This design was run with modified .lib files in place of the original ASAP7 PDK's. Gate delays, capacitances and power were changed (see the excerpt below), so these are not the results of the original ASAP7. The PDK's .lef, .gds and wire RC files are unchanged.

--- src/rtl/serial_right_shifter_pkg.sv ---
// -----------------------------------------------------------------------------
// serial_right_shifter_pkg
//
// Shared definitions for the multi-cycle right shifter:
//   - default datapath width and shift-amount width
//   - shift mode encodings (logical / arithmetic / rotate)
//   - FSM state encoding used by the top-level controller
//
// Optional feature macro: SHIFTER_ROTATE_EN (consumed by shr_step; when it is
// undefined the rotate encoding decodes as a logical shift).
// -----------------------------------------------------------------------------
package serial_right_shifter_pkg;

  // Default geometry: 16-bit operand, 4-bit amount (maximum shift of 15).
  localparam int SHR_DEFAULT_WIDTH = 16;
  localparam int SHR_DEFAULT_AMT_W = 4;

  // Mode encodings. 2'b11 is unassigned and decodes as a logical shift.
  localparam logic [1:0] SHR_LOGICAL = 2'b00;
  localparam logic [1:0] SHR_ARITH   = 2'b01;
  localparam logic [1:0] SHR_ROTATE  = 2'b10;

  // Controller states.
  typedef enum logic [1:0] {
    ST_IDLE  = 2'b00,
    ST_SHIFT = 2'b01,
    ST_DONE  = 2'b10
  } shr_state_e;

endpackage : serial_right_shifter_pkg

--- src/rtl/shr_step.sv ---
// -----------------------------------------------------------------------------
// shr_step
//
// Purely combinational single-bit right step of the serial shifter. The
// controller applies it once per SHIFT cycle to the working register.
//
// Ports:
//   value      in   WIDTH  current working value
//   mode       in   2      shift mode (see serial_right_shifter_pkg)
//   sign       in   1      sign bit captured with the operand (arithmetic fill)
//   next_value out  WIDTH  value shifted right by one with the selected fill
//   out_bit    out  1      bit leaving the LSB on this step
//
// Optional feature macro: SHIFTER_ROTATE_EN
//   defined   : SHR_ROTATE feeds the outgoing LSB back into the MSB.
//   undefined : SHR_ROTATE falls into the logical default; no rotate path
//               exists in the netlist.
// -----------------------------------------------------------------------------
module shr_step
  import serial_right_shifter_pkg::*;
#(
  parameter int WIDTH = SHR_DEFAULT_WIDTH
) (
  input  logic [WIDTH-1:0] value,
  input  logic [1:0]       mode,
  input  logic             sign,
  output logic [WIDTH-1:0] next_value,
  output logic             out_bit
);

  logic fill;

  // NOTE: every signal written in always_comb gets a default on entry, so no
  // path through the case statement can leave it unassigned and infer a latch.
  always_comb begin
    fill = 1'b0;
    case (mode)
      // The sign comes from the captured operand rather than the current MSB;
      // both are equal during an arithmetic shift, but the captured copy makes
      // the replication intent explicit.
      SHR_ARITH:  fill = sign;
`ifdef SHIFTER_ROTATE_EN
      SHR_ROTATE: fill = value[0];
`endif
      default:    fill = 1'b0;
    endcase
  end

  assign out_bit    = value[0];
  assign next_value = {fill, value[WIDTH-1:1]};

endmodule : shr_step

--- src/rtl/serial_right_shifter.sv ---
// -----------------------------------------------------------------------------
// serial_right_shifter
//
// Multi-cycle right shifter for the 16-bit datapath. A start accepted in IDLE
// captures the operand, amount and mode; the working register then moves
// right one bit per clock until the count is exhausted, and done pulses for
// one cycle. Result and flags hold from DONE until the next accepted start.
//
// Ports:
//   clk        in   1      system clock, rising edge
//   reset_n    in   1      asynchronous active-low reset
//   start      in   1      request, sampled only in IDLE
//   to_shift   in   WIDTH  operand, captured on the accepting edge
//   amount     in   AMT_W  shift count, captured with to_shift
//   mode       in   2      00 logical, 01 arithmetic, 10 rotate, 11 logical
//   busy       out  1      high while in SHIFT
//   done       out  1      one-cycle pulse, result/flags valid
//   shifted    out  WIDTH  result register (doubles as working register)
//   carry_out  out  1      last bit shifted out (0 when amount is 0)
//   zero       out  1      shifted == 0
//
// Optional feature macro: SHIFTER_ROTATE_EN (enables mode 10 as rotate-right
// inside shr_step; otherwise mode 10 is a logical shift).
//
// Latency: the accepting edge plus one edge per shift step, so done is high
// in the cycle following amount+1 edges counted from the accepting edge.
// -----------------------------------------------------------------------------
module serial_right_shifter
  import serial_right_shifter_pkg::*;
#(
  parameter int WIDTH = SHR_DEFAULT_WIDTH,
  parameter int AMT_W = SHR_DEFAULT_AMT_W
) (
  input  logic             clk,
  input  logic             reset_n,
  input  logic             start,
  input  logic [WIDTH-1:0] to_shift,
  input  logic [AMT_W-1:0] amount,
  input  logic [1:0]       mode,
  output logic             busy,
  output logic             done,
  output logic [WIDTH-1:0] shifted,
  output logic             carry_out,
  output logic             zero
);

  localparam logic [AMT_W-1:0] COUNT_ONE = AMT_W'(1);

  shr_state_e       state;
  shr_state_e       state_next;
  logic [AMT_W-1:0] count;
  logic [1:0]       mode_q;
  logic             sign_q;

  logic             load;
  logic             step;
  logic [WIDTH-1:0] step_value;
  logic             step_out;

  // ---------------------------------------------------------------------------
  // Controller: state register
  // ---------------------------------------------------------------------------
  // NOTE: sequential state uses non-blocking assignments so every register
  // samples pre-edge values, independent of process evaluation order.
  always_ff @(posedge clk or negedge reset_n) begin
    if (!reset_n) begin
      state <= ST_IDLE;
    end else begin
      state <= state_next;
    end
  end

  // ---------------------------------------------------------------------------
  // Controller: next state and outputs
  // ---------------------------------------------------------------------------
  always_comb begin
    state_next = state;
    load       = 1'b0;
    step       = 1'b0;
    busy       = 1'b0;
    done       = 1'b0;
    case (state)
      ST_IDLE: begin
        if (start) begin
          load       = 1'b1;
          // A zero amount skips SHIFT entirely; the operand is the result.
          state_next = (amount != '0) ? ST_SHIFT : ST_DONE;
        end
      end
      ST_SHIFT: begin
        busy = 1'b1;
        step = 1'b1;
        // count holds the steps still to perform, including this one.
        if (count == COUNT_ONE) begin
          state_next = ST_DONE;
        end
      end
      ST_DONE: begin
        // start is deliberately not looked at here: a request coincident with
        // done is dropped and must be re-asserted in IDLE.
        done       = 1'b1;
        state_next = ST_IDLE;
      end
      default: begin
        state_next = ST_IDLE;
      end
    endcase
  end

  // ---------------------------------------------------------------------------
  // Datapath: single-bit step
  // ---------------------------------------------------------------------------
  shr_step #(
    .WIDTH (WIDTH)
  ) u_step (
    .value      (shifted),
    .mode       (mode_q),
    .sign       (sign_q),
    .next_value (step_value),
    .out_bit    (step_out)
  );

  // ---------------------------------------------------------------------------
  // Datapath registers
  // ---------------------------------------------------------------------------
  // NOTE: every datapath register is reset, not only the control state, because
  // shifted/carry_out are visible outputs with defined reset values and zero
  // is derived from shifted.
  always_ff @(posedge clk or negedge reset_n) begin
    if (!reset_n) begin
      shifted   <= '0;
      carry_out <= 1'b0;
      count     <= '0;
      mode_q    <= SHR_LOGICAL;
      sign_q    <= 1'b0;
    end else if (load) begin
      // Capture snapshot: later changes on to_shift/amount/mode are invisible
      // to the operation in flight.
      shifted   <= to_shift;
      carry_out <= 1'b0;
      count     <= amount;
      mode_q    <= mode;
      sign_q    <= to_shift[WIDTH-1];
    end else if (step) begin
      shifted   <= step_value;
      carry_out <= step_out;
      count     <= count - COUNT_ONE;
    end
  end

  assign zero = (shifted == '0);

endmodule : serial_right_shifter

--- config.mk ---
export PLATFORM = asap7
export DESIGN_NAME = serial_right_shifter
export DESIGN_NICKNAME = d
export VERILOG_FILES = /design/src/rtl/serial_right_shifter_pkg.sv /design/src/rtl/shr_step.sv /design/src/rtl/serial_right_shifter.sv
export SDC_FILE = /design/constraint.sdc
export NUM_CORES = 1
export LEC_CHECK = 0
export ABC_AREA = 1
export BC_NLDM_LIB_FILES = /design/modified/asap7sc7p5t_AO_RVT_FF_nldm_211120.lib /design/modified/asap7sc7p5t_INVBUF_RVT_FF_nldm_220122.lib /design/modified/asap7sc7p5t_OA_RVT_FF_nldm_211120.lib /design/modified/asap7sc7p5t_SIMPLE_RVT_FF_nldm_211120.lib /design/modified/asap7sc7p5t_SEQ_RVT_FF_nldm_220123.lib
export BUFFER_PORTS_ARGS = -buffer_cell BUFx2_ASAP7_75t_R
export CELL_PAD_IN_SITES_DETAIL_PLACEMENT = 1
export CELL_PAD_IN_SITES_GLOBAL_PLACEMENT = 1
export CORE_MARGIN = 1
export CORE_UTILIZATION = 39
export CORNER = BC
export CTS_BUF_LIST = BUFx4_ASAP7_75t_R BUFx8_ASAP7_75t_R
export CTS_CLUSTER_DIAMETER = 50
export DETAILED_ROUTE_END_ITERATION = 10
export HOLD_SLACK_MARGIN = 2.0
export PLACE_DENSITY = 0.79
export RECOVER_POWER = 50
export SKIP_LAST_GASP = 1
export SYNTH_ARGS = -nofsm -noshare
export SYNTH_HDL_FRONTEND = slang
export SYNTH_HIERARCHICAL = 1
export SYNTH_MINIMUM_KEEP_SIZE = 0
export SYNTH_SLANG_ARGS = --single-unit
--- constraint.sdc ---
# times in ps, capacitances in fF
create_clock -name clk -period 190 [get_ports clk]
set_clock_uncertainty 10 [all_clocks]
set_input_delay 19 -clock clk [delete_from_list [all_inputs] [get_ports clk]]
set_output_delay 19 -clock clk [all_outputs]
set_load 1 [all_outputs]
--- asap7_excerpts/config.mk ---
# Excerpt of asap7/config.mk
# A value set with ?= is a default, which the design's own settings replace.
export DONT_USE_CELLS          = *x1p*_ASAP7* *xp*_ASAP7*
export DONT_USE_CELLS          += SDF* ICG*
export MIN_ROUTING_LAYER       ?= M2
export MIN_CLK_ROUTING_LAYER   ?= M4
export MAX_ROUTING_LAYER       ?= M7
--- asap7_excerpts/tech.lef ---
# Excerpt of asap7/lef/asap7_tech_1x_201209.lef
LAYER M1
  TYPE ROUTING ;
  DIRECTION VERTICAL ;
  PITCH 0.036 ;
  WIDTH 0.018 ;
END M1
LAYER M2
  TYPE ROUTING ;
  DIRECTION HORIZONTAL ;
  WIDTH 0.018 ;
  PITCH 0.045 0.036 ;
END M2
LAYER M3
  TYPE ROUTING ;
  DIRECTION VERTICAL ;
  PITCH 0.036 ;
  WIDTH 0.018 ;
END M3
LAYER M4
  TYPE ROUTING ;
  DIRECTION HORIZONTAL ;
  PITCH 0.048 ;
  WIDTH 0.024 ;
END M4
LAYER M5
  TYPE ROUTING ;
  DIRECTION VERTICAL ;
  PITCH 0.048 ;
  WIDTH 0.024 ;
END M5
LAYER M6
  TYPE ROUTING ;
  DIRECTION HORIZONTAL ;
  PITCH 0.064 ;
  WIDTH 0.032 ;
END M6
LAYER M7
  TYPE ROUTING ;
  DIRECTION VERTICAL ;
  PITCH 0.064 ;
  WIDTH 0.032 ;
  TYPE ROUTING ;
  DIRECTION VERTICAL ;
END M7
# Excerpt of asap7/lef/asap7sc7p5t_28_R_1x_220121a.lef
SITE asap7sc7p5t
  CLASS CORE ;
  SIZE 0.054 BY 0.270 ;
END asap7sc7p5t
--- asap7_excerpts/setRC.tcl ---
# Excerpt of asap7/setRC.tcl
# kohm/um and fF/um, for estimates until the routed wires are extracted.
set_layer_rc -layer M2 -resistance 4.62311E-02 -capacitance 1.84542E-01
set_layer_rc -layer M3 -resistance 3.63251E-02 -capacitance 1.53955E-01
set_layer_rc -layer M4 -resistance 2.03083E-02 -capacitance 1.89434E-01
set_layer_rc -layer M5 -resistance 1.93005E-02 -capacitance 1.71593E-01
set_layer_rc -layer M6 -resistance 1.18619E-02 -capacitance 1.76146E-01
set_layer_rc -layer M7 -resistance 1.25311E-02 -capacitance 1.47030E-01
set_wire_rc -signal -resistance 3.23151E-02 -capacitance 1.73323E-01
set_wire_rc -clock -resistance 5.13971E-02 -capacitance 1.44549E-01
--- asap7_excerpts/modified/cells.lib ---
/* modified .lib (not the original values) */
/* An excerpt, not the whole library; the values are the modified ones that the flow read. Cells:
   for some kinds of gate, the type with the most instances after synthesis (run 1). It also covers
   part of the worst setup path after layout (run 1). Some of that path's arcs have their delay
   table, with only the index points near the path's slews and loads. The other tables are samples,
   cut to their first index points. Units and nominal conditions, the same in each file, are given
   once. Everything else is left out. */
/* /design/modified/asap7sc7p5t_AO_RVT_FF_nldm_211120.lib (modified) */
library (asap7sc7p5t_AO_RVT_FF_nldm_211120) {
  delay_model : table_lookup;
  capacitive_load_unit (1,ff);
  leakage_power_unit : "1pW";
  time_unit : "1ps";
  voltage_unit : "1V";
  nom_voltage : 0.77;
  lu_table_template (delay_template_7x7_x1) {
    variable_1 : input_net_transition;
    variable_2 : total_output_net_capacitance;
  }
  power_lut_template (power_template_7x7_x1) {
    variable_1 : input_transition_time;
    variable_2 : total_output_net_capacitance;
  }
  cell (AOI22x1_ASAP7_75t_R) {
    area : 0.1458;
    leakage_power () {
      value : 58.8974;
    }
    pin (Y) {
      direction : output;
      function : "(!A1 * !B1) + (!A1 * !B2) + (!A2 * !B1) + (!A2 * !B2)";
      timing () {
        related_pin : "A1";
        timing_sense : negative_unate;
        timing_type : combinational;
        cell_rise (delay_template_7x7_x1) {
          index_1 ("5, 10");
          index_2 ("0.72, 1.44, 2.88");
          values ( \
            "7.14896, 8.6668, 11.5998", \
            "8.37224, 9.88272, 12.8626" \
          );
        }
      }
      internal_power () {
        related_pin : "B2";
        when : "(!A1 * !A2 * B1)";
        rise_power (power_template_7x7_x1) {
          index_1 ("5, 10, 20");
          index_2 ("0.72, 1.44, 2.88");
          values ( \
            "0.815826, 0.82619, 0.836564", \
            "0.799459, 0.810118, 0.822035", \
            "0.788864, 0.794248, 0.807292" \
          );
        }
      }
    }
    pin (A1) {
      direction : input;
      capacitance : 1.16294;
      rise_capacitance : 1.16294;
      fall_capacitance : 1.14646;
    }
    pin (A2) {
      direction : input;
      capacitance : 1.29491;
      rise_capacitance : 1.29491;
      fall_capacitance : 1.29449;
    }
    pin (B1) {
      direction : input;
      capacitance : 1.07009;
      rise_capacitance : 1.06939;
      fall_capacitance : 1.07009;
    }
    pin (B2) {
      direction : input;
      capacitance : 1.2111;
      rise_capacitance : 1.19693;
      fall_capacitance : 1.2111;
    }
  }
}
/* /design/modified/asap7sc7p5t_INVBUF_RVT_FF_nldm_220122.lib (modified) */
library (asap7sc7p5t_INVBUF_RVT_FF_nldm_211120) {
  lu_table_template (delay_template_7x7_x1) {
    variable_1 : input_net_transition;
    variable_2 : total_output_net_capacitance;
  }
  cell (BUFx2_ASAP7_75t_R) {
    area : 0.0729;
    leakage_power () {
      value : 51.3174;
    }
    pin (Y) {
      direction : output;
      function : "A";
      timing () {
        related_pin : "A";
        timing_sense : positive_unate;
        timing_type : combinational;
        cell_fall (delay_template_7x7_x1) {
          index_1 ("40, 80");
          index_2 ("1.44, 2.88");
          values ( \
            "18.1013, 19.958", \
            "23.3319, 25.3336" \
          );
        }
      }
    }
    pin (A) {
      direction : input;
      capacitance : 0.594353;
      rise_capacitance : 0.594353;
      fall_capacitance : 0.594007;
    }
  }
  cell (INVx1_ASAP7_75t_R) {
    area : 0.04374;
    leakage_power () {
      value : 23.1575;
    }
    pin (Y) {
      direction : output;
      function : "!A";
    }
    pin (A) {
      direction : input;
      capacitance : 0.594833;
      rise_capacitance : 0.5948;
      fall_capacitance : 0.594833;
    }
  }
  cell (INVx4_ASAP7_75t_R) {
    area : 0.08748;
    pin (Y) {
      direction : output;
      function : "!A";
      timing () {
        related_pin : "A";
        timing_sense : negative_unate;
        timing_type : combinational;
        cell_fall (delay_template_7x7_x1) {
          index_1 ("10, 20, 40");
          index_2 ("11.52, 23.04, 46.08, 92.16");
          values ( \
            "12.5323, 20.0709, 34.9869, 64.8711", \
            "15.8507, 23.5625, 38.3836, 68.3776", \
            "20.5452, 30.2072, 45.5722, 75.5186" \
          );
        }
      }
    }
    pin (A) {
      direction : input;
      capacitance : 2.25617;
      rise_capacitance : 2.25617;
      fall_capacitance : 2.25296;
    }
  }
}
/* /design/modified/asap7sc7p5t_OA_RVT_FF_nldm_211120.lib (modified) */
library (asap7sc7p5t_OA_RVT_FF_nldm_211120) {
  lu_table_template (delay_template_7x7_x1) {
    variable_1 : input_net_transition;
    variable_2 : total_output_net_capacitance;
  }
  cell (OAI21x1_ASAP7_75t_R) {
    area : 0.11664;
    leakage_power () {
      value : 54.9448;
    }
    pin (Y) {
      direction : output;
      function : "(!A1 * !A2) + (!B)";
      timing () {
        related_pin : "A1";
        timing_sense : negative_unate;
        timing_type : combinational;
        cell_rise (delay_template_7x7_x1) {
          index_1 ("5, 10");
          index_2 ("0.72, 1.44, 2.88");
          values ( \
            "7.39538, 9.25384, 12.8496", \
            "8.85563, 10.6849, 14.2917" \
          );
        }
      }
    }
    pin (A1) {
      direction : input;
      capacitance : 1.18964;
      rise_capacitance : 1.18964;
      fall_capacitance : 1.17592;
    }
    pin (A2) {
      direction : input;
      capacitance : 1.03576;
      rise_capacitance : 1.03451;
      fall_capacitance : 1.03576;
    }
    pin (B) {
      direction : input;
      capacitance : 1.32373;
      rise_capacitance : 1.32314;
      fall_capacitance : 1.32373;
    }
  }
}
/* /design/modified/asap7sc7p5t_SIMPLE_RVT_FF_nldm_211120.lib (modified) */
library (asap7sc7p5t_SIMPLE_RVT_FF_nldm_250407) {
  lu_table_template (delay_template_7x7) {
    variable_1 : input_net_transition;
    variable_2 : total_output_net_capacitance;
  }
  power_lut_template (power_template_7x7) {
    variable_1 : input_transition_time;
    variable_2 : total_output_net_capacitance;
  }
  cell (AND2x2_ASAP7_75t_R) {
    area : 0.08748;
    cell_leakage_power : 56.6615;
    leakage_power () {
      value : 56.6615;
    }
    pin (Y) {
      direction : output;
      function : "(A * B)";
      timing () {
        related_pin : "A";
        timing_sense : positive_unate;
        timing_type : combinational;
        cell_rise (delay_template_7x7) {
          index_1 ("5, 10, 20");
          index_2 ("1.44, 2.88");
          values ( \
            "10.5551, 12.3624", \
            "11.2596, 13.0652", \
            "12.5169, 14.3321" \
          );
        }
      }
    }
    pin (A) {
      direction : input;
      capacitance : 0.588148;
      rise_capacitance : 0.588148;
      fall_capacitance : 0.576405;
    }
    pin (B) {
      direction : input;
      capacitance : 0.600091;
      rise_capacitance : 0.599185;
      fall_capacitance : 0.600091;
    }
  }
  cell (NAND2x1_ASAP7_75t_R) {
    area : 0.08748;
    cell_leakage_power : 30.6696;
    leakage_power () {
      value : 30.6696;
    }
    pin (Y) {
      direction : output;
      function : "(!A) + (!B)";
      internal_power () {
        related_pin : "B";
        rise_power (power_template_7x7) {
          index_1 ("5, 10");
          index_2 ("0.72, 1.44, 2.88");
          values ( \
            "0.359999, 0.393595, 0.424335", \
            "0.32834, 0.357489, 0.391392" \
          );
        }
      }
    }
    pin (A) {
      direction : input;
      capacitance : 0.787655;
      rise_capacitance : 0.787655;
      fall_capacitance : 0.763076;
    }
    pin (B) {
      direction : input;
      capacitance : 0.788801;
      rise_capacitance : 0.787626;
      fall_capacitance : 0.788801;
    }
  }
  cell (NAND2x2_ASAP7_75t_R) {
    area : 0.1458;
    pin (Y) {
      direction : output;
      function : "(!A) + (!B)";
      timing () {
        related_pin : "B";
        timing_sense : negative_unate;
        timing_type : combinational;
        cell_rise (delay_template_7x7) {
          index_1 ("10, 20");
          index_2 ("5.76, 11.52");
          values ( \
            "10.6791, 16.5967", \
            "13.2377, 19.1748" \
          );
        }
      }
    }
    pin (A) {
      direction : input;
      capacitance : 1.53234;
      rise_capacitance : 1.53234;
      fall_capacitance : 1.48642;
    }
    pin (B) {
      direction : input;
      capacitance : 1.62188;
      rise_capacitance : 1.6191;
      fall_capacitance : 1.62188;
    }
  }
  cell (NOR2x1_ASAP7_75t_R) {
    area : 0.08748;
    cell_leakage_power : 29.8174;
    leakage_power () {
      value : 29.8174;
    }
    pin (Y) {
      direction : output;
      function : "(!A * !B)";
      timing () {
        related_pin : "A";
        timing_sense : negative_unate;
        timing_type : combinational;
        cell_rise (delay_template_7x7) {
          index_1 ("5, 10, 20");
          index_2 ("0.72, 1.44, 2.88");
          values ( \
            "6.93307, 8.86336, 12.6387", \
            "8.1784, 10.1703, 13.9646", \
            "9.78279, 12.1577, 16.3737" \
          );
        }
      }
    }
    pin (A) {
      direction : input;
      capacitance : 0.860658;
      rise_capacitance : 0.831673;
      fall_capacitance : 0.860658;
    }
    pin (B) {
      direction : input;
      capacitance : 0.87231;
      rise_capacitance : 0.87231;
      fall_capacitance : 0.870762;
    }
  }
  cell (OR2x2_ASAP7_75t_R) {
    area : 0.08748;
    cell_leakage_power : 43.7876;
    leakage_power () {
      value : 43.7876;
    }
    pin (Y) {
      direction : output;
      function : "(A) + (B)";
      timing () {
        related_pin : "A";
        timing_sense : positive_unate;
        timing_type : combinational;
        cell_rise (delay_template_7x7) {
          index_1 ("5, 10, 20");
          index_2 ("1.44, 2.88");
          values ( \
            "12.284, 14.3095", \
            "13.6262, 15.6465", \
            "16.1559, 18.1761" \
          );
        }
      }
    }
    pin (A) {
      direction : input;
      capacitance : 0.551154;
      rise_capacitance : 0.539051;
      fall_capacitance : 0.551154;
    }
    pin (B) {
      direction : input;
      capacitance : 0.54916;
      rise_capacitance : 0.54916;
      fall_capacitance : 0.548612;
    }
  }
  cell (TIEHIx1_ASAP7_75t_R) {
    area : 0.04374;
    cell_leakage_power : 0.639986;
    leakage_power () {
      value : 0.639986;
    }
    pin (H) {
      direction : output;
      function : "1";
    }
  }
}
/* /design/modified/asap7sc7p5t_SEQ_RVT_FF_nldm_220123.lib (modified) */
library (asap7sc7p5t_SEQ_RVT_FF_nldm_220123) {
  lu_table_template (delay_template_7x7) {
    variable_1 : input_net_transition;
    variable_2 : total_output_net_capacitance;
  }
  power_lut_template (passive_power_template_7x1) {
    variable_1 : input_transition_time;
  }
  cell (DFFASRHQNx1_ASAP7_75t_R) {
    area : 0.37908;
    leakage_power () {
      value : 83.8952;
    }
    pin (QN) {
      direction : output;
      function : "IQN";
      timing () {
        related_pin : "CLK";
        timing_sense : non_unate;
        timing_type : rising_edge;
        cell_rise (delay_template_7x7) {
          index_1 ("10, 20, 40");
          index_2 ("0.72, 1.44, 2.88, 5.76");
          values ( \
            "38.459, 42.001, 47.8334, 57.5094", \
            "41.1668, 44.7092, 50.5411, 60.2201", \
            "45.1073, 48.6359, 54.4694, 64.1477" \
          );
        }
      }
    }
    pin (CLK) {
      direction : input;
      capacitance : 0.49812;
      rise_capacitance : 0.49812;
      fall_capacitance : 0.497928;
      internal_power () {
        when : "(!D * !RESETN * !SETN * !QN)";
        rise_power (passive_power_template_7x1) {
          index_1 ("5, 10, 20");
          values ( \
            "0.297705, 0.293397, 0.289225" \
          );
        }
      }
    }
    pin (D) {
      direction : input;
      capacitance : 0.617195;
      rise_capacitance : 0.617195;
      fall_capacitance : 0.614306;
    }
    pin (RESETN) {
      direction : input;
      capacitance : 0.79488;
      rise_capacitance : 0.79488;
      fall_capacitance : 0.7923;
    }
    pin (SETN) {
      direction : input;
      capacitance : 1.15282;
      rise_capacitance : 1.15049;
      fall_capacitance : 1.15282;
    }
    ff (IQN,IQNN) {
      clear : "!SETN";
      clocked_on : "CLK";
      next_state : "!D";
      preset : "!RESETN";
    }
  }
}
The following results are with the modified .lib, not the original.
# Yosys cells after proc, flatten, opt, wreduce, memory -nomap -nowiden
# Index checks and enable logic that the tools add are counted.
# op_classes
n_reduce_logical	5
shift	0
div	0
n_addsub	1
eq_ne	6
n_mul	0
bitwise_logic	0
muxes	15
n_lt_le_gt_ge	0
# ops
cell	count
16-bit 2-to-1 mux	2
16-bit logical NOT	1
4-bit 2-to-1 mux	2
1-bit 2-to-1 mux	7
2-bit 2-to-1 mux	3
2-bit by 1-bit == test with 1-bit output, second input constant	2
4-bit by 1-bit == test with 1-bit output, second input constant	1
2-bit != test, second input constant	2
2-bit one-hot mux with 2 select lines	1
4-bit nonzero test	1
4-bit by 1-bit subtractor with 4-bit output, second input constant	1
2-bit == test, second input constant	1
2-bit logical NOT	1
2-bit AND reduction	1
2-bit nonzero test	1
# totals
latchBits	0
romBits	0
n_memories	0
ram_bits	0
elab_cells	33
reg_bits	26

# Logic depth before layout (Yosys ltp)
# Gate-level depths: netlist (run 1).
# depth
ltp_word	4
mapped_depth	7
depth_no_buf	6

# Hierarchy
# The synthesis (run 1) kept the hierarchy.
# modules_own_cells
mod	instances	area_per_inst_um2	cells_each
serial_right_shifter	1	23.343	162
shr_step	1	1.531	19

# Worst setup path before layout (run 1)
# No wires, ideal clock.
# synth_path
path_type	reg-to-reg
startpoint	register state[0]
endpoint	register count[1]
path_buffers	1
stages_incl_launch_ff	8
arrival_time_ps	118.9
period_less_slack_ps	143.5
setup_ps	14.6
setup_slack_ps	46.5
path_cell_list	DFFASRHQNx1 INVx3 NAND2x2 INVx4 BUFx6f NAND2x2 NAND3x1 NAND2x2
# synth_between
elab_chain_cells	3
elab_cells_between_ends	6
classes_between	eq/ne (1); mux (3); reduce/logical (2)
# synth_lines
element	line	text
start, declared	serial_right_shifter.sv:49	shr_state_e state;
start signal, assigned	serial_right_shifter.sv:69	state <= state_next;
2-bit by 1-bit == test with 1-bit output or 2-bit logical NOT (tied branches)	serial_right_shifter.sv:82	case (state)
1-bit 2-to-1 mux	serial_right_shifter.sv:82	
2-bit nonzero test (no line) or 4-bit 2-to-1 mux (tied branches)	--	
end signal, assigned	serial_right_shifter.sv:141	count <= amount;
end signal, assigned	serial_right_shifter.sv:147	count <= count - COUNT_ONE;
end, declared	serial_right_shifter.sv:51	logic [AMT_W-1:0] count;
# Parallel ways exist; a longest one is shown, timed or not.
# A chain may end at the register's enable or synchronous reset.

# Final worst setup path (run 1)
# layout_path
startpoint	register state[0]
endpoint	output busy
# layout_between
elab_chain_cells	2
# layout_lines
element	line	text
2-bit by 1-bit == test with 1-bit output	serial_right_shifter.sv:82	
1-bit 2-to-1 mux	serial_right_shifter.sv:82	
end, declared	serial_right_shifter.sv:40	output logic busy,
# Every way passes these cells.

# Use of the excerpt's cells after synthesis (run 1)
# synth_cells_by_type
cell	count	area_um2
NAND2x1	35	3.062
DFFASRHQNx1	26	9.856
INVx1	26	1.137
BUFx2	17	1.239
AOI22x1	16	2.333
NAND2x2	14	2.041
NOR2x1	7	0.612
AND2x2	6	0.525
OAI21x1	2	0.233
INVx4	1	0.087
OR2x2	1	0.087
TIEHIx1	1	0.044
other types (12)	29	3.616
all cells	181	24.873

# Slew, load and delay along the final worst setup path (run 1)
# Loads are pin plus wire capacitance. Wire resistance can move a delay away from a plain table lookup.
# layout_launch
path_type	reg-to-output
launch_clock_arrival_ps	31.5
# layout_path_arcs
cell	arc	edges	wire_delay_in_ps	in_slew_ps	fanout	output_load_fF	cell_delay_ps
DFFASRHQNx1	CLK -> QN	rise -> rise	0.0	17.3	2	2.60	48.6
INVx3	A -> Y	rise -> fall	0.2	26.0	2	2.60	9.3
NAND2x2	B -> Y	fall -> rise	0.2	11.5	5	6.95	12.1
INVx4	A -> Y	rise -> fall	0.4	21.9	20	26.46	23.5
BUFx2	A -> Y	fall -> fall	6.8	48.8	1	1.12	18.8
# layout_capture
arrival_time_ps	151.4
required_time_ps	161.0
setup_slack_ps	9.6

The following results are with the modified .lib, not the original.
==> results by group, run 1 <==
Run status
  – Status: complete, no violations

Logic synthesis
  – Area leader, netlist: DFFASRHQNx1
  – Synth area leaders: DFFASRHQNx1 (40%), NAND2x1 (12%), AOI22x1 (9.4%), NAND2x2 (8.2%), NAND3x1 (5.2%)
  – Synth cell types: 24
  – Yosys warning total: 33
  – Avg Cell Area, Syn: 0.137 um^2
  – Post-Syn Instances: 181
  – Sequential fraction of the synthesis area: 39.6%
  – Syn Std Cell Area: 24.9 um^2
  – Post-synth top area share: 39.6%
  – Yosys reg bits: 26

STA
  – Endpoints failing hold: 0
  – Final setup fails: 0
  – Setup TNS: 0 ps
  – Fin. max-slew vios: 0
  – RSZ-0062 raised after global routing: no
  – Least-Margin Pin Slew: 70.4 ps
  – Final Critical Period: 180 ps
  – Max transition margin: 78.0%
  – Fmax achieved: 5.54 GHz
  – Tcrit/Tclk final: 95.0%

Floorplanning
  – DIE HEIGHT: 9.99 um
  – Die Wd: 9.99 um
  – Core area: 62.2 um^2
  – Top Ports: 45
  – Row count: 29
  – Initial Util: 40.0%
  – Die area: 99.7 um^2

Final layout
  – Reg area: 9.86 um^2
  – Fin nets: 329
  – Finished Layout Cells: 361
  – Layout area overhead: 38.7%
  – Most common cell after layout, fill and taps aside: BUFx2
  – Final Util: 55.5%
  – Layout fillers: 491
  – Share of post-route cells with drive strength above 1: 47.5%
  – ANT cells: 0
  – Footprint of the multi-input gates: 11.6 um^2
  – Most frequent cells in the layout: BUFx2 (113), NAND2x1 (35), INVx1 (27)

Worst setup path
  – Critical path capture point type: output port
  – Worst endpoint data arrival time: 151 ps
  – Critical path required time: 161 ps
  – Critical path launch point type: flip-flop
  – Worst R2R End: count[1]
  – WS Path Type: flip-flop to output port
  – CP max FO: 20
  – R2R setup slack: 33 ps
  – Reg-to-reg startpoint: state[1]
  – FF-to-FF path depth: 7

Routing
  – Routed wl M4: 28 um
  – TritonRoute pass-1 iters: 4
  – Detailed Route WL: 517 um
  – Via count: 1858
  – Routed M2 length: 207 um
  – Max layer used: M5
  – DRC errors left: 0
  – WL per Instance: 1.43 um
  – M3 WL post-DR: 262 um
  – Antenna Nets Post-Route: 0
  – Iteration-0 DRC count of the detailed router: 35
  – Via density: 5.15

Place
  – # port buffers: 44
  – Final HPWL from detailed placement: 361 um
  – Placed insts: 288
  – Placer's final routability congestion estimate: 0.516

Hold path
  – Hold Crit Class: input port to flip-flop
  – Hold-critical path endpoint: count[2]
  – Worst Hold Depth: 5
  – HP Start: amount[2]

Clocking
  – H-tree levels: 1
  – TritonCTS Sinks: 26
  – CTS-repair resized insts: 0
  – Clock Tree Buf Depth: 2
  – Clock transition at path regs: 18 ps
  – Later-pin clock latency in the skew report: 32 ps
  – CTS tree: done
  – Clk root buf: BUFx4
  – Total CTS buffers: 3

GRT
  – Tot GR Track Use: 6.77%
  – Largest net degree at the start of global routing: 27
  – First-pass GRT wire length: 870 um
  – Overflow left after global routing: 0
  – Vias in the first global route: 1883

Power and ir drop
  – Cell Pwr Density: 40700 nW/um^2
  – Leak Pwr: 9.11 nW
  – Max rail drop VDD: 9.79 mV

Job
  – Max-Cap Viols: 0
-- layer usage --
metal / up-vias / track usage [%]
M7: - / 0
M6: 0 / 0
M5: 0 / 2.01
M4: 20 / 1.23
M3: 72 / 14.2
M2: 1000 / 15.3
M1: 766 / -
-- area by class of cell --
| cell class | count | area share (%) |
|---|---|---|
| Multi-Input combinational cell | 102 | 33.5 |
| Clock inverter | 1 | 0.253 |
| Tie cell | 26 | 3.30 |
| Sequential cell | 26 | 28.6 |
| Clock buffer | 3 | 0.887 |
| Inverter | 30 | 4.18 |
| Timing Repair Buffer | 115 | 24.4 |
| Tap cell | 58 | 4.90 |
-- sequential cells by signal (all words and copies together), names as in the netlist --
name,flops
count,4
carry_out,1
mode_q,2
shifted,16
state,2
sign_q,1
-- logic make-up (layout without fill, tap and decap cells) --
group / count (synthesis) / count (layout) / synth area share [%]
compound gates: 25 / 25 / 13.4
other cells: 1 / 26 / 0.176
simple gates: 77 / 77 / 33.2
flops: 26 / 26 / 39.6
buf+inv: 52 / 149 / 13.7
-- how the worst max path moves through the flow --
stage                        start  endpoint  slack (ps)  depth (start not counted)
after floorplan           state[0]  count[1]          47                          7
after global placement    state[0]  count[1]          34                          6
after detailed placement  state[0]  count[1]          33                          6
after CTS                 state[1]      busy         0.7                          3
after global routing      state[0]      busy           4                          4
final                     state[0]      busy          10                          4
-- power breakdown --
part           switching [mW]  leakage [nW]  internal, mW
Clock                  0.0661         0.181        0.0445
Sequential             0.0734          1.30         0.307
Combinational           0.449          7.64         0.465
Total                   0.588          9.11         0.817
-- what timing repair did --
item / 4_1_cts / 5_1_grt
setup buffers: 1 / 1
hold endpoints to repair: 50 / 0
endpoints found under the setup margin: 1 / 1
hold buffers: 67 / 0
-- synth_stat cells --
master,instances
AND2x2,6
AND3x1,1
AND4x1,4
AO21x1,3
AOI21x1,3
AOI22x1,16
BUFx2,17
BUFx4f,1
BUFx6f,4
DFFASRHQNx1,26
INVx1,26
INVx2,1
INVx3,1
INVx4,1
INVx5,1
NAND2x1,35
NAND2x2,14
NAND3x1,8
NOR2x1,7
NOR2x2,1
OAI21x1,2
OAI22x1,1
OR2x2,1
TIEHIx1,1
-- through the flow --
stage | setup WS [ps] | hold WS [ps] | cell area [um^2] | power [mW]
after CTS | 0.675 | 2.05 | 34.5 | 1.41
final | 9.57 | 2.21 | 34.5 | 1.41
after global placement | 34.2 | 15.9 | 29.1 | 1.18
after detailed placement | 32.7 | 16.0 | 29.1 | 1.18
after global routing | 3.78 | 2.33 | 34.5 | 1.47
after floorplan | 46.5 | -7.90 | 26.0 | 1.13
-- worst max-delay path, cell delays in order, from the launching register on --
cell and delay, ps:
DFFASRHQNx1 49, INVx3 9, NAND2x2 12, INVx4 24, BUFx2 19
No activity file was read; power rests on OpenSTA's default activity.
==> inputs of run 2 (changes only) <==
--- a/config.mk
+++ b/config.mk
@@ -19,6 +19,8 @@
 export HOLD_SLACK_MARGIN = 2.0
 export PLACE_DENSITY = 0.79
 export RECOVER_POWER = 50
+export REMOVE_ABC_BUFFERS = 1
+export SKIP_CTS_REPAIR_TIMING = 1
 export SKIP_LAST_GASP = 1
 export SYNTH_ARGS = -nofsm -noshare
 export SYNTH_HDL_FRONTEND = slang
The following results are with the modified .lib, not the original.
==> run 2 against run 1 <==
Against the previous run:
- critical path depth decreased by 1
- combinational power is 0.4% higher
- utilization shrank 0.19 points
- sequential power barely moved
- count of clock-buffer cells in the layout did not move
- total power is 0.28% lower
- critical endpoint unchanged
- largest cell class unchanged
- largest power group unchanged
==> results by group, run 2 (synthesized netlist as in run 1, its figures left out) <==
Clocking
  – TritonCTS Sinks: 26 (unchanged)
  – Clk root buf: BUFx4 (unchanged)
  – CTS tree: done (unchanged)
  – Clock Tree Buf Depth: 2 (unchanged)
  – Total CTS buffers: 3 (unchanged)
  – Clock transition at path regs: 15 ps (was 18 ps)
  – Later-pin clock latency in the skew report: 31 ps (was 32 ps)
  – H-tree levels: 1 (unchanged)

Final layout
  – Fin nets: 328 (was 329)
  – Share of post-route cells with drive strength above 1: 47.5% (about the same)
  – Reg area: 9.86 um^2 (unchanged)
  – Footprint of the multi-input gates: 11.6 um^2 (unchanged)
  – Largest registers: shifted x16, count x4 (unchanged)
  – Fin area: 34.4 um^2 (was 34.5 um^2)
  – Largest reg by FF count: shifted (unchanged)
  – Most frequent cells in the layout: BUFx2 (110), NAND2x1 (35), INVx1 (26), DFFASRHQNx1 (26), TIEHIx1 (26) (was BUFx2 (113), NAND2x1 (35), INVx1 (27))
  – Finished Layout Cells: 359 (was 361)
  – Layout area overhead: 38.3% (was 38.7%)
  – Max FFs per register: 16 (unchanged)
  – ANT cells: 0 (unchanged)
  – Layout fillers: 473 (was 491)
  – Final Util: 55.3% (was 55.5%)
  – Most common cell after layout, fill and taps aside: BUFx2 (unchanged)

GRT
  – First-pass GRT wire length: 719 um (was 870 um)
  – Vias in the first global route: 1611 (was 1883)
  – Overflow left after global routing: 0 (unchanged)
  – Tot GR Track Use: 5.65% (was 6.77%)
  – Largest net degree at the start of global routing: 27 (unchanged)

Routing
  – Antenna Nets Post-Route: 0 (unchanged)
  – Detailed Route WL: 558 um (was 517 um)
  – Via density: 5.33 (was 5.15)
  – M3 WL post-DR: 298 um (was 262 um)
  – TritonRoute pass-1 iters: 3 (was 4)
  – Via count: 1914 (was 1858)
  – Routed M2 length: 205 um (was 207 um)
  – WL per Instance: 1.55 um (was 1.43 um)
  – Iteration-0 DRC count of the detailed router: 21 (was 35)
  – Routed wl M4: 30 um (was 28 um)
  – DRC errors left: 0 (unchanged)

STA
  – Hold slack final: 3.90 ps (was 2.21 ps)
  – Least-Margin Pin Slew: 73.2 ps (was 70.4 ps)
  – Fmax achieved: 5.42 GHz (was 5.54 GHz)
  – Endpoints failing hold: 0 (unchanged)
  – Fin. max-slew vios: 0 (unchanged)
  – Tcrit/Tclk final: 97.1% (was 95.0%)
  – Final Critical Period: 185 ps (was 180 ps)
  – Max transition margin: 77.1% (was 78.0%)
  – Final setup fails: 0 (unchanged)
  – RSZ-0062 raised after global routing: no (unchanged)

Place
  – Final HPWL from detailed placement: 354 um (was 361 um)
  – Placer's final routability congestion estimate: 0.507 (was 0.516)
  – # port buffers: 44 (unchanged)
  – Placed insts: 288 (unchanged)
  – Placed inst area: 29.1 um^2 (unchanged)

Power and ir drop
  – Net Sw Power: 589 uW (was 588 uW)
  – Cell Pwr Density: 40700 nW/um^2 (about the same)
  – Leak Pwr: 9.11 nW (about the same)
  – Switching fraction of total power: 42.1% (was 41.9%)
  – Comb pwr share: 65.5% (was 65.1%)
  – Power Internal: 812 uW (was 817 uW)
  – Final Power: 1.40 mW (was 1.41 mW)
  – Reg power frac: 27.3% (was 27.1%)
  – Clock power frac: 7.2% (was 7.9%)
  – Max rail drop VDD: 9.85 mV (was 9.79 mV)

Worst setup path
  – CP max FO: 20 (unchanged)
  – WS Path Type: flip-flop to output port (unchanged)
  – Worst endpoint data arrival time: 156 ps (was 151 ps)
  – Critical path capture point type: output port (unchanged)
  – Critical path required time: 161 ps (about the same)
  – Critical path launch point type: flip-flop (unchanged)
  – FF-to-FF path depth: 6 (was 7)

Hold path
  – Hold Crit Class: input port to flip-flop (unchanged)
  – Worst Hold Depth: 5 (unchanged)

Floorplanning
  – Top Ports: 45 (unchanged)
  – Die Wd: 9.99 um (unchanged)
  – Row count: 29 (unchanged)
  – Core area: 62.2 um^2 (unchanged)
  – DIE HEIGHT: 9.99 um (unchanged)
  – Initial Util: 40.0% (unchanged)
  – Die area: 99.7 um^2 (unchanged)

Run status
  – Status: complete, no violations (unchanged)

Job
  – Max-Cap Viols: 0 (unchanged)
## run 2: layout make-up
cell class,instances,share of cell area (%)
clock buffer,3,0.890
inverter,30,4.24
multi-input combinational,102,33.7
sequential,26,28.7
tap,58,4.92
tie,26,3.31
timing repair buffer,114,24.3
## run 2: per-stage QoR
stage	TNS [ps]	setup slack (ps)
4_1_cts	-2.44	-2.44
6_report	0	5.48
3_5_place_dp	0	30.9
5_1_grt	0	2.46
2_1_floorplan	0	18.3
3_3_place_gp	0	33.4
## run 2: critical path, cell delays in order, from the launching register on
cell and delay [ps]:
DFFASRHQNx1 55, NAND2x2 19, INVx4 25, BUFx2 19
## run 2: worst paths after layout
kind,from,end,slack [ps]
worst min register to register,carry_out,carry_out,28
max in group asynchronous,reset_n,carry_out,144
worst min-delay path,amount[3],count[3],4
worst max-delay path,state[1],busy,5
worst max register to register,state[1],shifted[5],28
min in group asynchronous,reset_n,shifted[8],6
## run 2: per-layer routing
metal,vias to the layer above,share of wire [%],GRT usage (%)
M4,27,5.4,1.68
M3,85,53,10.9
M7,-,0,0
M5,0,4.1,2.61
M1,763,-,-
M6,0,0,0
M2,1039,37,12.5
## run 2: power groups by stage
stage                     Combinational [mW]  Sequential (mW)  Clock, mW
final                                  0.918            0.382      0.101
after global routing                   0.959            0.388      0.108
after CTS                              0.791            0.388      0.102
after detailed placement               0.789            0.392          0
after global placement                 0.784            0.390          0
after floorplan                        0.635            0.381          0
==> inputs of run 3 (changes only) <==
--- a/config.mk
+++ b/config.mk
@@ -13,7 +13,7 @@
 export CORE_MARGIN = 1
 export CORE_UTILIZATION = 39
 export CORNER = BC
-export CTS_BUF_LIST = BUFx4_ASAP7_75t_R BUFx8_ASAP7_75t_R
+export CTS_BUF_LIST = BUFx16f_ASAP7_75t_R
 export CTS_CLUSTER_DIAMETER = 50
 export DETAILED_ROUTE_END_ITERATION = 10
 export HOLD_SLACK_MARGIN = 2.0
The following results are with the modified .lib, not the original.
==> run 3 against run 2 <==
Against the previous run:
- the run now ends with hold timing unresolved
- combinational power is 12% lower
- total power is 1.6% higher
- via count is 8.4% lower
- count of clock-buffer cells in the layout unchanged
- sequential share of layout area grew 1.6 points
- worst hold slack got worse by 4.3 ps
- global-route usage barely moved
- first-iteration DRC count up 120%
- sequential power rose by 2%
- utilization is 3.0 points lower
- setup slack improved by 0.32 ps
- critical path depth increased by 1
==> results by group, run 3 (synthesized netlist as in run 1, its figures left out) <==
Routing
  – Via count: 1754 (was 1914)
  – Iteration-0 DRC count of the detailed router: 46 (was 21)
  – Routed wl M4: 36 um (was 30 um)
  – Detailed Route WL: 504 um (was 558 um)
  – Max layer used: M5 (unchanged)
  – WL per Instance: 1.55 um (about the same)
  – Routed M2 length: 186 um (was 205 um)
  – Via density: 5.40 (was 5.33)
  – TritonRoute pass-1 iters: 3 (unchanged)
  – M3 WL post-DR: 256 um (was 298 um)
  – DRC errors left: 0 (unchanged)
  – Antenna Nets Post-Route: 0 (unchanged)

Worst setup path
  – CP max FO: 20 (unchanged)
  – Critical path required time: 161 ps (about the same)
  – WS Path Type: flip-flop to output port (unchanged)
  – CP Cell Sequence: INVx3 -> NAND2x2 -> INVx4 -> BUFx2 (was NAND2x2 -> INVx4 -> BUFx2)
  – Critical path launch point type: flip-flop (unchanged)
  – CP max stage cell: DFFASRHQNx1 (unchanged)
  – Reg-to-reg startpoint: state[0] (was state[1])
  – CP startpoint: state[0] (was state[1])
  – CP peak stage delay: 57 ps (was 55 ps)
  – Worst endpoint data arrival time: 155 ps (was 156 ps)
  – Critical path capture point type: output port (unchanged)

Final layout
  – Footprint of the multi-input gates: 11.6 um^2 (unchanged)
  – Layout fillers: 455 (was 473)
  – Largest registers: shifted x16, count x4 (unchanged)
  – Layout area overhead: 30.8% (was 38.3%)
  – Most frequent cells in the layout: BUFx2 (78), NAND2x1 (35), INVx1 (26), DFFASRHQNx1 (26), TIEHIx1 (26) (was BUFx2 (110), NAND2x1 (35), INVx1 (26), DFFASRHQNx1 (26), TIEHIx1 (26))
  – Fin nets: 294 (was 328)
  – Largest reg by FF count: shifted (unchanged)
  – Most common cell after layout, fill and taps aside: BUFx2 (unchanged)
  – Max FFs per register: 16 (unchanged)
  – Share of post-route cells with drive strength above 1: 40.8% (was 47.5%)
  – Reg area: 9.86 um^2 (unchanged)
  – ANT cells: 0 (unchanged)
  – Fin area: 32.5 um^2 (was 34.4 um^2)

Floorplanning
  – Top Ports: 45 (unchanged)
  – Initial Util: 40.0% (unchanged)
  – Row count: 29 (unchanged)
  – Core area: 62.2 um^2 (unchanged)
  – Die area: 99.7 um^2 (unchanged)
  – Die Wd: 9.99 um (unchanged)
  – DIE HEIGHT: 9.99 um (unchanged)

Job
  – Max-Cap Viols: 0 (unchanged)

Power and ir drop
  – Max rail drop VDD: 9.69 mV (was 9.85 mV)
  – Leak Pwr: 8.38 nW (was 9.11 nW)
  – Cell Pwr Density: 43800 nW/um^2 (was 40700 nW/um^2)

Place
  – Placer's final routability congestion estimate: 0.507 (unchanged)
  – Final HPWL from detailed placement: 354 um (unchanged)
  – Placed inst area: 29.1 um^2 (unchanged)
  – # port buffers: 44 (unchanged)

GRT
  – Vias in the first global route: 1609 (was 1611)
  – Tot GR Track Use: 5.63% (was 5.65%)
  – First-pass GRT wire length: 719 um (unchanged)
  – Overflow left after global routing: 0 (unchanged)
  – Largest net degree at the start of global routing: 27 (unchanged)

Clocking
  – Total CTS buffers: 3 (unchanged)
  – Clock Tree Buf Depth: 2 (unchanged)
  – Clk root buf: BUFx16f (was BUFx4)
  – CTS tree: done (unchanged)
  – H-tree levels: 1 (unchanged)
  – Clock transition at path regs: 8 ps (was 15 ps)
  – TritonCTS Sinks: 26 (unchanged)
  – Later-pin clock latency in the skew report: 23 ps (was 31 ps)

Hold path
  – Hold Crit Class: input port to async pin (was input port to flip-flop)

STA
  – Final setup fails: 0 (unchanged)
  – RSZ-0062 raised after global routing: no (unchanged)
  – Tcrit/Tclk final: 96.9% (was 97.1%)
  – Least-Margin Pin Slew: 64.8 ps (was 73.2 ps)
  – Hold slack final: -0.400 ps (was 3.90 ps)
  – Endpoints failing hold: 2 (was 0)
  – Setup TNS: 0 ps (unchanged)
  – Max transition margin: 79.7% (was 77.1%)
  – Fin. max-slew vios: 0 (unchanged)
  – Fmax achieved: 5.43 GHz (was 5.42 GHz)
  – Final Critical Period: 184 ps (was 185 ps)

Run status
  – Failing checks: hold timing
  – Status: finished, violations left (was complete, no violations)
[run 3: changes by cell type in the layout (fill, tap and decap cells not counted)]
cell and change:
BUFx2 -32, BUFx3 -2, BUFx16f +3, BUFx4 -3
[run 3: metal layers]
layer,vias to the layer above,track usage [%]
M3,90,10.9
M2,944,12.5
M4,25,1.81
M6,0,0
M1,695,-
M7,-,0
M5,0,2.36
[run 3: cell type report]
class	instances	share of cell area, %
clock buffer	3	2.96
inverter	30	4.48
multi-input combinational	102	35.6
sequential	26	30.3
tap	58	5.20
tie	26	3.49
timing repair buffer	80	18.0
[run 3: path summary, 6_finish.rpt]
path	end	slack [ps]	cells past startpoint
max	busy	6	4
min	shifted[10]	-0.4	2
max reg2reg	count[1]	28	6
min reg2reg	carry_out	28	1
max in group asynchronous	shifted[9]	134	3
min in group clk	shifted[13]	1	4
[run 3: worst max-delay path: cells and delay by family, from the launching register on]
family / cells / cell delay, ps
simple gates: 1 / 13
buf+inv: 3 / 56
flops: 1 / 57
[run 3: where the power goes]
group / switching [mW] / leakage, nW / internal [mW]
combinational: 0.420 / 6.51 / 0.385
sequential: 0.0803 / 1.30 / 0.309
clock: 0.0732 / 0.577 / 0.156
total: 0.574 / 8.38 / 0.850
[run 3: through the flow]
step                      instances  setup slack [ps]  total power [mW]  util, %
final                           325              5.80              1.42     52.4
after global routing            325              1.50              1.48     52.4
after CTS                       291              8.51              1.41     48.4
after detailed placement        288              30.9              1.18     46.8
after global placement          288              33.4              1.17     46.8
after floorplan                 184              18.3              1.02        -
